**config.mk**
```make
export PLATFORM = ihp-sg13g2
export DESIGN_NAME = id_ex_stage
export DESIGN_NICKNAME = d
export VERILOG_FILES = /design/src/rtl/riscv_pkg.sv /design/src/rtl/operand_bypass.sv /design/src/rtl/id_ex_stage.sv
export SDC_FILE = /design/constraint.sdc
export NUM_CORES = 1
export LEC_CHECK = 0
export ABC_AREA = 0
export BUFFER_PORTS_ARGS = -buffer_cell sg13g2_buf_2
export CAP_MARGIN = 10
export CORE_MARGIN = 20
export CORE_UTILIZATION = 55
export CTS_CLUSTER_SIZE = 7
export DETAILED_ROUTE_END_ITERATION = 10
export PLACE_DENSITY = 0.87
export SYNTH_ARGS = -nofsm -noshare
export SYNTH_HDL_FRONTEND = slang
export SYNTH_SLANG_ARGS = --single-unit
```
**constraint.sdc**
```tcl
create_clock -name clk -period 3.5 [get_ports clk]
set_input_delay 0.7 -clock clk [delete_from_list [all_inputs] [get_ports clk]]
set_output_delay 0.7 -clock clk [all_outputs]
set_load 0.01 [all_outputs]
```
**src/rtl/riscv_pkg.sv**
```systemverilog
// Shared constants for the decode/execute pipeline.
//   XLEN / CTRL_W    : datapath and control-bundle widths
//   CTRL_*           : bit positions inside the packed control bundle
//                      (multi-bit fields give their LSB position)
//   REG_ZERO         : architectural x0 index
package riscv_pkg;

    localparam int XLEN   = 32;
    localparam int CTRL_W = 12;

    // Control bundle, MSB first:
    // reg_write, mem_read, mem_write, alu_src, result_src[1:0], branch, jump, alu_ctrl[3:0]
    localparam int CTRL_REG_WRITE  = 11;
    localparam int CTRL_MEM_READ   = 10;
    localparam int CTRL_MEM_WRITE  = 9;
    localparam int CTRL_ALU_SRC    = 8;
    localparam int CTRL_RESULT_SRC = 6;   // bits [7:6]
    localparam int CTRL_BRANCH     = 5;
    localparam int CTRL_JUMP       = 4;
    localparam int CTRL_ALU_CTRL   = 0;   // bits [3:0]

    localparam logic [4:0] REG_ZERO = 5'd0;

endpackage

```
**src/rtl/operand_bypass.sv**
```systemverilog
// Source-operand selection for one register-file read port.
//   idx_i      : source register index (same index that drives the RF address)
//   rf_data_i  : register-file read data
//   wb_we_i    : writeback enable
//   wb_rd_i    : writeback destination index
//   wb_data_i  : writeback data
//   operand_o  : operand to capture into the EX stage
// The register file writes on the clock edge and reads combinationally, so a
// write landing on the same edge is not yet visible on rf_data_i; it is
// forwarded here. x0 is forced to zero because the RF does not guard it.
module operand_bypass
    import riscv_pkg::*;
#(
    parameter int W = riscv_pkg::XLEN
) (
    input  logic [4:0]   idx_i,
    input  logic [W-1:0] rf_data_i,
    input  logic         wb_we_i,
    input  logic [4:0]   wb_rd_i,
    input  logic [W-1:0] wb_data_i,
    output logic [W-1:0] operand_o
);

    always_comb begin
        operand_o = rf_data_i;
        if (idx_i == REG_ZERO) begin
            operand_o = '0;
        end else if (wb_we_i && (wb_rd_i == idx_i)) begin
            operand_o = wb_data_i;
        end
    end

endmodule

```
**src/rtl/id_ex_stage.sv**
```systemverilog
// Decode-to-execute pipeline register with writeback bypass, load-use
// hazard detection, flush/hold and a saturating bubble counter.
// Inputs : clk, rst (async, active low), decode slot (if_id_valid_i, rd1_i,
//          rd2_i, rs1_i, rs2_i, rd_i, imm_i, pc_i, ctrl_i), writeback port
//          (wb_we_i, wb_rd_i, wb_data_i), flush_i, ex_hold_i
// Outputs: registered EX slot (ex_*_o), combinational stall_o,
//          bubble_cnt_o (load-use bubbles, saturating)
module id_ex_stage
    import riscv_pkg::*;
#(
    parameter int XLEN   = riscv_pkg::XLEN,
    parameter int CTRL_W = riscv_pkg::CTRL_W,
    parameter int CNT_W  = 16
) (
    input  logic              clk,
    input  logic              rst,
    input  logic              if_id_valid_i,
    input  logic [XLEN-1:0]   rd1_i,
    input  logic [XLEN-1:0]   rd2_i,
    input  logic [4:0]        rs1_i,
    input  logic [4:0]        rs2_i,
    input  logic [4:0]        rd_i,
    input  logic [XLEN-1:0]   imm_i,
    input  logic [XLEN-1:0]   pc_i,
    input  logic [CTRL_W-1:0] ctrl_i,
    input  logic              wb_we_i,
    input  logic [4:0]        wb_rd_i,
    input  logic [XLEN-1:0]   wb_data_i,
    input  logic              flush_i,
    input  logic              ex_hold_i,
    output logic              ex_valid_o,
    output logic [XLEN-1:0]   ex_rd1_o,
    output logic [XLEN-1:0]   ex_rd2_o,
    output logic [4:0]        ex_rs1_o,
    output logic [4:0]        ex_rs2_o,
    output logic [4:0]        ex_rd_o,
    output logic [XLEN-1:0]   ex_imm_o,
    output logic [XLEN-1:0]   ex_pc_o,
    output logic [CTRL_W-1:0] ex_ctrl_o,
    output logic              stall_o,
    output logic [CNT_W-1:0]  bubble_cnt_o
);

    logic              valid_q, valid_d;
    logic [XLEN-1:0]   rd1_q, rd1_d, rd2_q, rd2_d;
    logic [4:0]        rs1_q, rs1_d, rs2_q, rs2_d, rd_q, rd_d;
    logic [XLEN-1:0]   imm_q, imm_d, pc_q, pc_d;
    logic [CTRL_W-1:0] ctrl_q, ctrl_d;
    logic [CNT_W-1:0]  cnt_q, cnt_d;

    logic [1:0][4:0]      src_idx;
    logic [1:0][XLEN-1:0] src_rf;
    logic [1:0][XLEN-1:0] src_op;
    logic                 load_use;

    assign src_idx[0] = rs1_i;
    assign src_idx[1] = rs2_i;
    assign src_rf[0]  = rd1_i;
    assign src_rf[1]  = rd2_i;

    for (genvar gi = 0; gi < 2; gi++) begin : g_bypass
        operand_bypass #(.W(XLEN)) u_bypass (
            .idx_i     (src_idx[gi]),
            .rf_data_i (src_rf[gi]),
            .wb_we_i   (wb_we_i),
            .wb_rd_i   (wb_rd_i),
            .wb_data_i (wb_data_i),
            .operand_o (src_op[gi])
        );
    end

    // rs2 is compared even for formats that do not read it: a spurious
    // one-cycle stall is cheaper than decoding the format here.
    assign load_use = valid_q && ctrl_q[CTRL_MEM_READ] && (rd_q != REG_ZERO)
                   && if_id_valid_i && ((rd_q == rs1_i) || (rd_q == rs2_i));

    assign stall_o = load_use || ex_hold_i;

    always_comb begin
        valid_d = valid_q;
        rd1_d   = rd1_q;
        rd2_d   = rd2_q;
        rs1_d   = rs1_q;
        rs2_d   = rs2_q;
        rd_d    = rd_q;
        imm_d   = imm_q;
        pc_d    = pc_q;
        ctrl_d  = ctrl_q;
        cnt_d   = cnt_q;
        if (ex_hold_i && !flush_i) begin
            // While frozen, keep the held operands coherent with writebacks
            // that retire underneath them.
            if (wb_we_i && (wb_rd_i != REG_ZERO) && (wb_rd_i == rs1_q)) rd1_d = wb_data_i;
            if (wb_we_i && (wb_rd_i != REG_ZERO) && (wb_rd_i == rs2_q)) rd2_d = wb_data_i;
        end else if (flush_i || load_use || !if_id_valid_i) begin
            valid_d = 1'b0;
            rd1_d   = '0;
            rd2_d   = '0;
            rs1_d   = '0;
            rs2_d   = '0;
            rd_d    = '0;
            imm_d   = '0;
            pc_d    = '0;
            ctrl_d  = '0;
            if (!flush_i && load_use && (cnt_q != '1)) cnt_d = cnt_q + CNT_W'(1);
        end else begin
            valid_d = 1'b1;
            rd1_d   = src_op[0];
            rd2_d   = src_op[1];
            rs1_d   = rs1_i;
            rs2_d   = rs2_i;
            rd_d    = rd_i;
            imm_d   = imm_i;
            pc_d    = pc_i;
            ctrl_d  = ctrl_i;
        end
    end

    always_ff @(posedge clk or negedge rst) begin
        if (!rst) begin
            valid_q <= 1'b0;
            rd1_q   <= '0;
            rd2_q   <= '0;
            rs1_q   <= '0;
            rs2_q   <= '0;
            rd_q    <= '0;
            imm_q   <= '0;
            pc_q    <= '0;
            ctrl_q  <= '0;
            cnt_q   <= '0;
        end else begin
            valid_q <= valid_d;
            rd1_q   <= rd1_d;
            rd2_q   <= rd2_d;
            rs1_q   <= rs1_d;
            rs2_q   <= rs2_d;
            rd_q    <= rd_d;
            imm_q   <= imm_d;
            pc_q    <= pc_d;
            ctrl_q  <= ctrl_d;
            cnt_q   <= cnt_d;
        end
    end

    assign ex_valid_o   = valid_q;
    assign ex_rd1_o     = rd1_q;
    assign ex_rd2_o     = rd2_q;
    assign ex_rs1_o     = rs1_q;
    assign ex_rs2_o     = rs2_q;
    assign ex_rd_o      = rd_q;
    assign ex_imm_o     = imm_q;
    assign ex_pc_o      = pc_q;
    assign ex_ctrl_o    = ctrl_q;
    assign bubble_cnt_o = cnt_q;

endmodule

```
==> reports/metrics.yaml, run 1 <==
start_util_pct: 56.9
cts_buffers: 49
io_buffers: 370
maxSlewHeadroom_pct: 79.1
dr.pass1.iters: 4
leakagePower_nw: 644
num_vias: 7402
finalSetupViolations: 0
coreArea_mm2: 0.0285
fin_crit_ps: 2250
rr_startpoint: "ex_rd_o[0]"
grt_pass1_wl_um: 62800
tap_cells: 0
place_area_mm2: 0.0196
end_kind: "output port"
holdCritPathClass: "reg -> reg"
fmax_ghz: 0.444
dp_slack_ps: 1010
drv_fanout: 1
regToRegEndpoint: "ex_imm_o[6]"
die_x_um: 212
arrival_ps: 1550
total_power_mw: 5.16
synth_cell_types: 27
grt_overflow: 0
cp_max_fo: 6
worstMarginPinSlew_ps: 523
status: "finished with violations"
syn-cell-area_mm2: 0.0162
seq_area_frac_synth_pct: 52.0
antenna_found_initial: 0
fin_area_mm2: 0.0211
num_antenna_cells: 0
reg2reg_depth: 9
hpwl_um: 34500
fp.dieH_um: 212
finalMaxSlewViolations: 0
multiInputGateArea_mm2: 0.00706
routed_wl_um: 43100
finish.utilization_pct: 74.2
synth_seq_cells: 172
rsz0062_at_grt: "false"
syn2layout_area_growth_pct: 30.3
grt_use_total_pct: 12.5
setup.worst_path.start: "rs1_i[1]"
ios: 371
violations: "max-fanout violations"
num_rows: 44
syn-num-nets: 978
finalClockSkew_ps: 5.20
critical_path.endpoint: "stall_o"
nets: 1440
ir_drop_uv: 2790
rrSetupSlack_ps: 1590
clock_path_buffers: 3
cts_setup_buffers: 0
setup_tns_ps: 0
final_hold_viol_count: 0
hold_buffers: 0
drive_above_1_share_pct: 34.3
grt_pass1_vias: 8193
crit_required_ps: 2800
start_kind: "primary input"
synthCells: 780
wl_per_cell_um: 34.4
yosysWarnings: 1
cts_root_buf: "buf_8"
drc: 0
n_fill_cell: 1144
clk_latency_ps: 370
cts_tree: "done"
path_class: "in -> out"
syn_area_per_cell_um2: 20.8
regArea_mm2: 0.00843
die-area_mm2: 0.0448
vias_per_cell: 5.91
gp_congestion: 0.637
powerDensity_mw_per_mm2: 244
max_cap_viol_count: 0
cts_sinks: 172
clkTransAtPathRegs_ps: 30
drtIter0Drc: 339
grt_max_degree: 17
finalWorstSetupSlack_ps: 1250
htreeDepth: 5
ant_nets: 0
post_cts_resized: 0
fin_crit_sh_pct: 64.3
-- placed cells by master (no fill, tap or decap), types with 8 or more instances in the layout --
cell type / synthesis / routed
a21o_1: 156 / 156
and2_1: 158 / 158
buf_1: 25 / 92
buf_16: 0 / 16
buf_2: 12 / 373
buf_8: 18 / 33
dfrbpq_1: 172 / 172
inv_1: 3 / 15
mux2_1: 131 / 131
nand2_1: 8 / 8
nand3_1: 13 / 13
nand4_1: 8 / 8
xnor2_1: 20 / 20
xor2_1: 22 / 22
-- cell families (layout without fill, tap and decap cells) --
kind of cell / after synthesis / count (layout) / share of synthesized area (%)
XOR/XNOR: 42 / 42 / 3.76
AO/OA/AOI/OAI: 159 / 159 / 12.4
buffers and inverters: 58 / 530 / 4.51
AND/OR/NAND/NOR: 218 / 218 / 12.7
flip-flops: 172 / 172 / 52.0
multiplexers: 131 / 131 / 14.7
-- final cells by class --
class | instances | share of cell area, %
Timing Repair Buffer | 466 | 19.2
Multi-Input combinational cell | 550 | 33.4
Sequential cell | 172 | 39.9
Clock inverter | 12 | 0.309
Clock buffer | 49 | 7.12
Inverter | 3 | 0.0773
-- state kept, by name (all words and copies together) (netlist names), 12 cells and up --
name / cells
ex_ctrl_o: 12
bubble_cnt_o: 16
ex_rd2_o: 32
ex_rd1_o: 32
ex_pc_o: 32
ex_imm_o: 32
-- critical path, cell delays in order --
cell and delay [ps]:
buf_2 90, xor2_1 110, nor3_1 110, a22oi_1 150
nor2_2 180, or2_1 120, buf_2 90
-- cell usage after synthesis, drive strengths merged --
master | instances | area, um^2
a21o | 156 | 1980
a22oi | 1 | 10.8
and2 | 158 | 1430
and3 | 4 | 50.8
and4 | 1 | 14.5
buf | 55 | 715
dfrbpq | 172 | 8430
inv | 3 | 16.3
mux2 | 131 | 2380
nand2 | 8 | 58.1
nand2b | 1 | 9.07
nand3 | 13 | 118
nand4 | 8 | 87.1
nor2 | 7 | 54.4
nor2b | 3 | 27.2
nor3 | 5 | 67.1
nor4 | 8 | 120
o21ai | 2 | 18.1
or2 | 1 | 9.07
or4 | 1 | 14.5
xnor2 | 20 | 290
xor2 | 22 | 319
-- routing by layer --
metal	vias to the layer above	track usage, %	wire, um
Metal1	3767	-	-
Metal4	4	0.0297	842
Metal5	-	0	11
Metal2	3497	29.4	21200
Metal3	134	21.5	21000
-- power by group --
group          total [mW]  switching, mW  internal [mW]
logic               0.372          0.181          0.191
clock network        2.02          0.650           1.37
registers            2.77         0.0288           2.75
-- per-stage QoR --
step                      cells  hold WS [ps]
after floorplan             780           296
after global placement     1191           284
after detailed placement   1191           295
after CTS                  1252           302
after global routing       1252           312
final                      1252           297
-- how the worst min path moves through the flow --
| stage | start | end | slack (ps) | depth (start not counted) |
|---|---|---|---|---|
| 2_1_floorplan | bubble_cnt_o[5] | bubble_cnt_o[5] | 300 | 1 |
| 3_3_place_gp | bubble_cnt_o[7] | bubble_cnt_o[7] | 280 | 1 |
| 3_5_place_dp | bubble_cnt_o[5] | bubble_cnt_o[5] | 290 | 1 |
| 4_1_cts | bubble_cnt_o[5] | bubble_cnt_o[5] | 300 | 1 |
| 5_1_grt | bubble_cnt_o[5] | bubble_cnt_o[5] | 310 | 1 |
| 6_report | bubble_cnt_o[7] | bubble_cnt_o[7] | 300 | 1 |
(Power assumes the default switching activity.)
==> run 2: changes to the inputs <==
--- a/config.mk
+++ b/config.mk
@@ -9,10 +9,10 @@
 export BUFFER_PORTS_ARGS = -buffer_cell sg13g2_buf_2
 export CAP_MARGIN = 10
 export CORE_MARGIN = 20
-export CORE_UTILIZATION = 55
+export CORE_UTILIZATION = 51
 export CTS_CLUSTER_SIZE = 7
 export DETAILED_ROUTE_END_ITERATION = 10
-export PLACE_DENSITY = 0.87
+export PLACE_DENSITY = 0.82
 export SYNTH_ARGS = -nofsm -noshare
 export SYNTH_HDL_FRONTEND = slang
 export SYNTH_SLANG_ARGS = --single-unit
==> constraint.sdc (replaced) <==
create_clock -name clk -period 2.22 [get_ports clk]
set_input_delay 0.444 -clock clk [delete_from_list [all_inputs] [get_ports clk]]
set_output_delay 0.444 -clock clk [all_outputs]
set_load 0.01 [all_outputs]
==> reports/metrics.yaml, run 2 (synthesized netlist as in run 1, its figures left out) <==
hold_end: "ex_imm_o[16]"
coreArea_mm2: 0.0310  # +8.6%
grt_max_degree: 17  # unchanged
finalWorstSetupSlack_ps: 399  # -850 ps
start_kind: "register"
end_kind: "output port"
drtIter0Drc: 259  # -24%
dr.pass1.iters: 4  # unchanged
num_vias: 7314  # -1.2%
post_cts_resized: 0  # unchanged
drt-metal2-wl_um: 21000  # -0.99%
total_power_mw: 8.16  # +58%
min-delay-start: "imm_i[16]"
gp_congestion: 0.635  # -0.36%
seq_power_share_pct: 53.6  # about the same
switching_share_pct: 16.7  # +0.081 points
internal_power_mw: 6.79  # +58%
reg2reg_depth: 8  # -1
final_common_cell: "buf_2"
grt_overflow: 0  # unchanged
holdCritPathClass: "in -> reg"
num_antenna_cells: 0  # unchanged
clkTransAtPathRegs_ps: 30  # about the same
min_path_cells: 2  # +1
cts_setup_buffers: 0  # unchanged
ant_nets: 0  # unchanged
maxSlewHeadroom_pct: 84.5  # +5.3 points
cts_sinks: 172  # unchanged
ir_drop_uv: 4760  # +71%
route.metal4.wl_um: 416  # -51%
setup_tns_ps: 0  # unchanged
crit_family: "simple AND/OR/NAND/NOR gates"
dp.cells: 1211  # +1.7%
drive_above_1_share_pct: 35.3  # +0.95 points
pwr-share-comb_pct: 7.3  # about the same
ios: 371  # unchanged
fp.dieH_um: 218  # +3.1%
clk_latency_ps: 370  # about the same
hpwl_um: 35000  # +1.7%
crit_required_ps: 1780  # -1020 ps
htreeDepth: 5  # unchanged
status: "finished with violations"
n_fill_cell: 1392  # +22%
rsz0062_at_grt: "false"
cts_root_buf: "buf_8"
clkPwrFrac_pct: 39.1  # about the same
grt_use_total_pct: 11.8  # -0.76 points
vias_per_cell: 5.75  # -2.7%
start_util_pct: 52.4  # -4.5 points
arrival_ps: 1380  # -170 ps
violations: "max-fanout violations"
worst_path_max_delay_cell: "dfrbpq_1"
cts_buffers: 49  # unchanged
cp_max_fo: 6  # unchanged
finalMaxSlewViolations: 0  # unchanged
die-area_mm2: 0.0477  # +6.3%
crit_buf_inv: 1  # -1
max_cap_viol_count: 0  # unchanged
regToRegEndpoint: "ex_pc_o[0]"
route.metal3.wl_um: 21600  # +2.6%
clock_path_buffers: 3  # unchanged
nets: 1460  # +1.4%
leakagePower_nw: 775  # +20%
rrSetupSlack_ps: 500  # -1090 ps
syn2layout_area_growth_pct: 31.9
final_hold_viol_count: 0  # unchanged
finalSetupViolations: 0  # unchanged
drc: 0  # unchanged
wl_per_cell_um: 33.8  # -1.8%
hold_buffers: 0  # unchanged
finalClockSkew_ps: 5.72  # +0.525 ps
num_rows: 46  # +4.5%
fin_crit_ps: 1820
grt_pass1_vias: 8118  # -0.92%
antenna_found_initial: 0  # unchanged
netSwitchingPower_mw: 1.37  # +59%
io_buffers: 370  # unchanged
drv_fanout: 1  # unchanged
mostFrequentLayoutCells: "385 x buf_2, 172 x dfrbpq_1, 158 x and2_1"
die_x_um: 218  # +3.1%
fmax_ghz: 0.549
worstMarginPinSlew_ps: 389  # -134 ps
max_stage_delay_ps: 220  # +40 ps
grt_pass1_wl_um: 63100  # +0.39%
dp_slack_ps: 248  # -759 ps
path_class: "reg -> out"
setup.worst_path.start: "ex_rd_o[1]"
fin_crit_sh_pct: 82.0
powerDensity_mw_per_mm2: 381  # +56%
fin_cells: 1272  # +1.6%
routed_wl_um: 43000  # -0.24%
cts_tree: "done"
worstPathCellList: "xor2_1, nor3_1, a22oi_1, nor2_2, or2_1, buf_2"
tap_cells: 0  # unchanged
rr_startpoint: "ex_rd_o[2]"
==> run 2: cell types whose count changed in the layout (fill, tap and decap cells not counted) <==
| cell | change |
|---|---|
| buf_4 | +3 |
| buf_2 | +12 |
| buf_8 | +4 |
| buf_1 | +1 |
==> run 2: routing by layer <==
layer   track usage [%]  part of all wire [%]
Metal2             26.8                    49
Metal3             20.8                    50
Metal4                0                  0.97
Metal5                0                0.0070
==> run 2: worst max path at each step <==
stage | endpoint | slack, ps | depth (start not counted)
finish | stall_o | 400 | 6
global route | stall_o | 310 | 6
CTS | stall_o | 380 | 6
detailed placement | ex_pc_o[0] | 250 | 9
global placement | ex_rd2_o[5] | 270 | 7
floorplan | ex_rd1_o[0] | 580 | 8
==> run 2: area by class of cell <==
| cell class | instances | area, um^2 | share of cell area [%] |
|---|---|---|---|
| multi-input cells | 550 | 7060 | 33.0 |
| clock inverters | 12 | 65.3 | 0.305 |
| inverters | 3 | 16.3 | 0.0763 |
| flip-flops and latches | 172 | 8430 | 39.4 |
| clock buffers | 49 | 1500 | 7.03 |
| repair buffers | 486 | 4320 | 20.2 |
==> run 2: power by group through the flow <==
stage	sequential [mW]	combinational (mW)	clock, mW
finish	4.37	0.596	3.19
global route	4.38	0.642	3.36
CTS	4.37	0.597	3.22
detailed placement	4.40	0.593	0
global placement	4.40	0.583	0
floorplan	4.42	0.241	0
==> run 2: per-stage QoR <==
| stage | utilization (%) | instance area, um^2 | hold slack [ps] |
|---|---|---|---|
| floorplan | - | 16200 | 296 |
| global placement | 64.0 | 19800 | 286 |
| detailed placement | 64.0 | 19800 | 297 |
| CTS | 69.1 | 21400 | 236 |
| global route | 69.1 | 21400 | 228 |
| finish | 69.1 | 21400 | 262 |
==> run 3: changes to the inputs <==
--- a/config.mk
+++ b/config.mk
@@ -9,10 +9,10 @@
 export BUFFER_PORTS_ARGS = -buffer_cell sg13g2_buf_2
 export CAP_MARGIN = 10
 export CORE_MARGIN = 20
-export CORE_UTILIZATION = 51
+export CORE_UTILIZATION = 46
 export CTS_CLUSTER_SIZE = 7
 export DETAILED_ROUTE_END_ITERATION = 10
-export PLACE_DENSITY = 0.82
+export PLACE_DENSITY = 0.77
 export SYNTH_ARGS = -nofsm -noshare
 export SYNTH_HDL_FRONTEND = slang
 export SYNTH_SLANG_ARGS = --single-unit
==> constraint.sdc (replaced) <==
create_clock -name clk -period 1.56 [get_ports clk]
set_input_delay 0.312 -clock clk [delete_from_list [all_inputs] [get_ports clk]]
set_output_delay 0.312 -clock clk [all_outputs]
set_load 0.01 [all_outputs]
==> reports/metrics.yaml, run 3 (synthesized netlist as in run 1, its figures left out) <==
start_kind: "register"
num_rows: 48  # +4.3%
finish.utilization_pct: 64.4  # -4.7 points
total_power_mw: 11.6  # +43%
mostFrequentLayoutCells: "394 x buf_2, 167 x dfrbpq_1, 158 x and2_1"
finalClockSkew_ps: 5.06  # -0.657 ps
ios: 371  # unchanged
drv_fanout: 1  # unchanged
coreArea_mm2: 0.0340  # +9.7%
clock_path_buffers: 3  # unchanged
holdCritPathClass: "in -> reg"
grt_pass1_vias: 8326  # +2.6%
violations: "max-fanout violations"
worstMarginPinSlew_ps: 261  # -128 ps
arrival_ps: 1210  # -170 ps
cts_tree: "done"
finalSetupViolations: 0  # unchanged
cts_sinks: 172  # unchanged
end_kind: "output port"
fin_crit_sh_pct: 97.9
path_class: "reg -> out"
regToRegEndpoint: "ex_rd2_o[21]"
min-delay-start: "imm_i[27]"
grt_pass1_wl_um: 63600  # +0.83%
rr_startpoint: "ex_rd_o[0]"
fin_area_mm2: 0.0219  # +2.3%
io_buffers: 370  # unchanged
gp_congestion: 0.643  # +1.2%
tap_cells: 0  # unchanged
drc: 0  # unchanged
ant_nets: 0  # unchanged
dp.cells: 1233  # +1.8%
dr.pass1.iters: 4  # unchanged
crit_required_ps: 1250  # -530 ps
final_common_cell: "buf_2"
gr-max-usage-layer: "Metal2"
rsz0062_at_grt: "true"
reg2reg_depth: 10  # +2
num_antenna_cells: 0  # unchanged
final_hold_viol_count: 0  # unchanged
max_cap_viol_count: 0  # unchanged
grtUsagemetal2_pct: 24.5  # -2.3 points
clk_latency_ps: 370  # about the same
vias_per_cell: 5.70  # -0.81%
grt_max_degree: 17  # unchanged
grt_use_total_pct: 10.9  # -0.88 points
cts_buffers: 49  # unchanged
cp_max_fo: 5  # -1
grt_overflow: 0  # unchanged
hold_end: "ex_imm_o[27]"
place_area_mm2: 0.0202  # +2.1%
antenna_found_initial: 0  # unchanged
drtIter0Drc: 210  # -19%
start_util_pct: 47.7  # -4.6 points
fp.dieH_um: 228  # +4.3%
finalMaxSlewViolations: 0  # unchanged
hpwl_um: 35600  # +1.6%
hold_buffers: 0  # unchanged
use_metal3_pct: 19.5  # -1.3 points
nets: 1486  # +1.8%
fmax_ghz: 0.655
min_path_cells: 2  # unchanged
routed_wl_um: 43700  # +1.6%
htreeDepth: 5  # unchanged
powerDensity_mw_per_mm2: 532  # +40%
cts_root_buf: "buf_8"
setup.worst_path.start: "ex_rd_o[0]"
grt_util_metal4_pct: 0  # unchanged
syn2layout_area_growth_pct: 34.9
maxSlewHeadroom_pct: 89.6  # +5.1 points
fin_hold_ws_ps: 128  # -134 ps
status: "finished with violations"
num_vias: 7403  # +1.2%
ir_drop_uv: 15400  # +220%
rrSetupSlack_ps: 120  # -380 ps
die-area_mm2: 0.0519  # +8.8%
leakagePower_nw: 932  # +20%
die_x_um: 228  # +4.3%
fin_cells: 1298  # +2.0%
wl_per_cell_um: 33.7  # -0.43%
drive_above_1_share_pct: 37.1  # +1.8 points
clkTransAtPathRegs_ps: 30  # about the same
fin_crit_ps: 1530
run 3: how the worst max path moves through the flow:
| stage | slack (ps) | to | cells past startpoint |
|---|---|---|---|
| 3_3_place_gp | -40 | ex_rd2_o[24] | 10 |
| 4_1_cts | 8 | stall_o | 6 |
| 5_1_grt | -50 | stall_o | 6 |
| 6_report | 30 | stall_o | 6 |
| 3_5_place_dp | -60 | ex_rd2_o[7] | 7 |
| 2_1_floorplan | 50 | ex_rd1_o[0] | 8 |
run 3: per-layer routing:
metal	wire length, um	vias up
Metal5	0	-
Metal4	437	0
Metal3	22300	56
Metal2	21000	3478
Metal1	-	3869
run 3: critical path, cell delays in order (launching register included):
cell and delay (ps):
dfrbpq_2 220, nor4_1 160, nand2b_1 100, nand4_1 80, nor2_2 60, or2_1 140, buf_8 90
run 3: power breakdown:
group          internal (mW)  switching (mW)
registers               6.16          0.0595
clock network           3.06            1.48
logic                  0.467           0.413
total                   9.69            1.95
run 3: per-stage QoR:
step,TNS (ps),setup WS (ps)
6_report,0,33.4
5_1_grt,-52.2,-52.2
4_1_cts,0,8.09
3_5_place_dp,-1460,-57.9
3_3_place_gp,-777,-44.1
2_1_floorplan,0,48.3
run 3: repair_timing:
item / CTS / global route
gates cloned: 0 / 0
endpoints found under the setup margin: 1 / 133
resized for setup: 5 / 6
pin swaps: 3 / 4
setup buffers: 2 / 3
run 3: cell type report:
class | count | area (um^2)
clock inverter | 12 | 65.3
timing repair buffer | 512 | 4780
multi-input combinational | 550 | 7070
inverter | 3 | 16.3
clock buffer | 49 | 1500
fill | 1650 | 12100
sequential | 172 | 8440
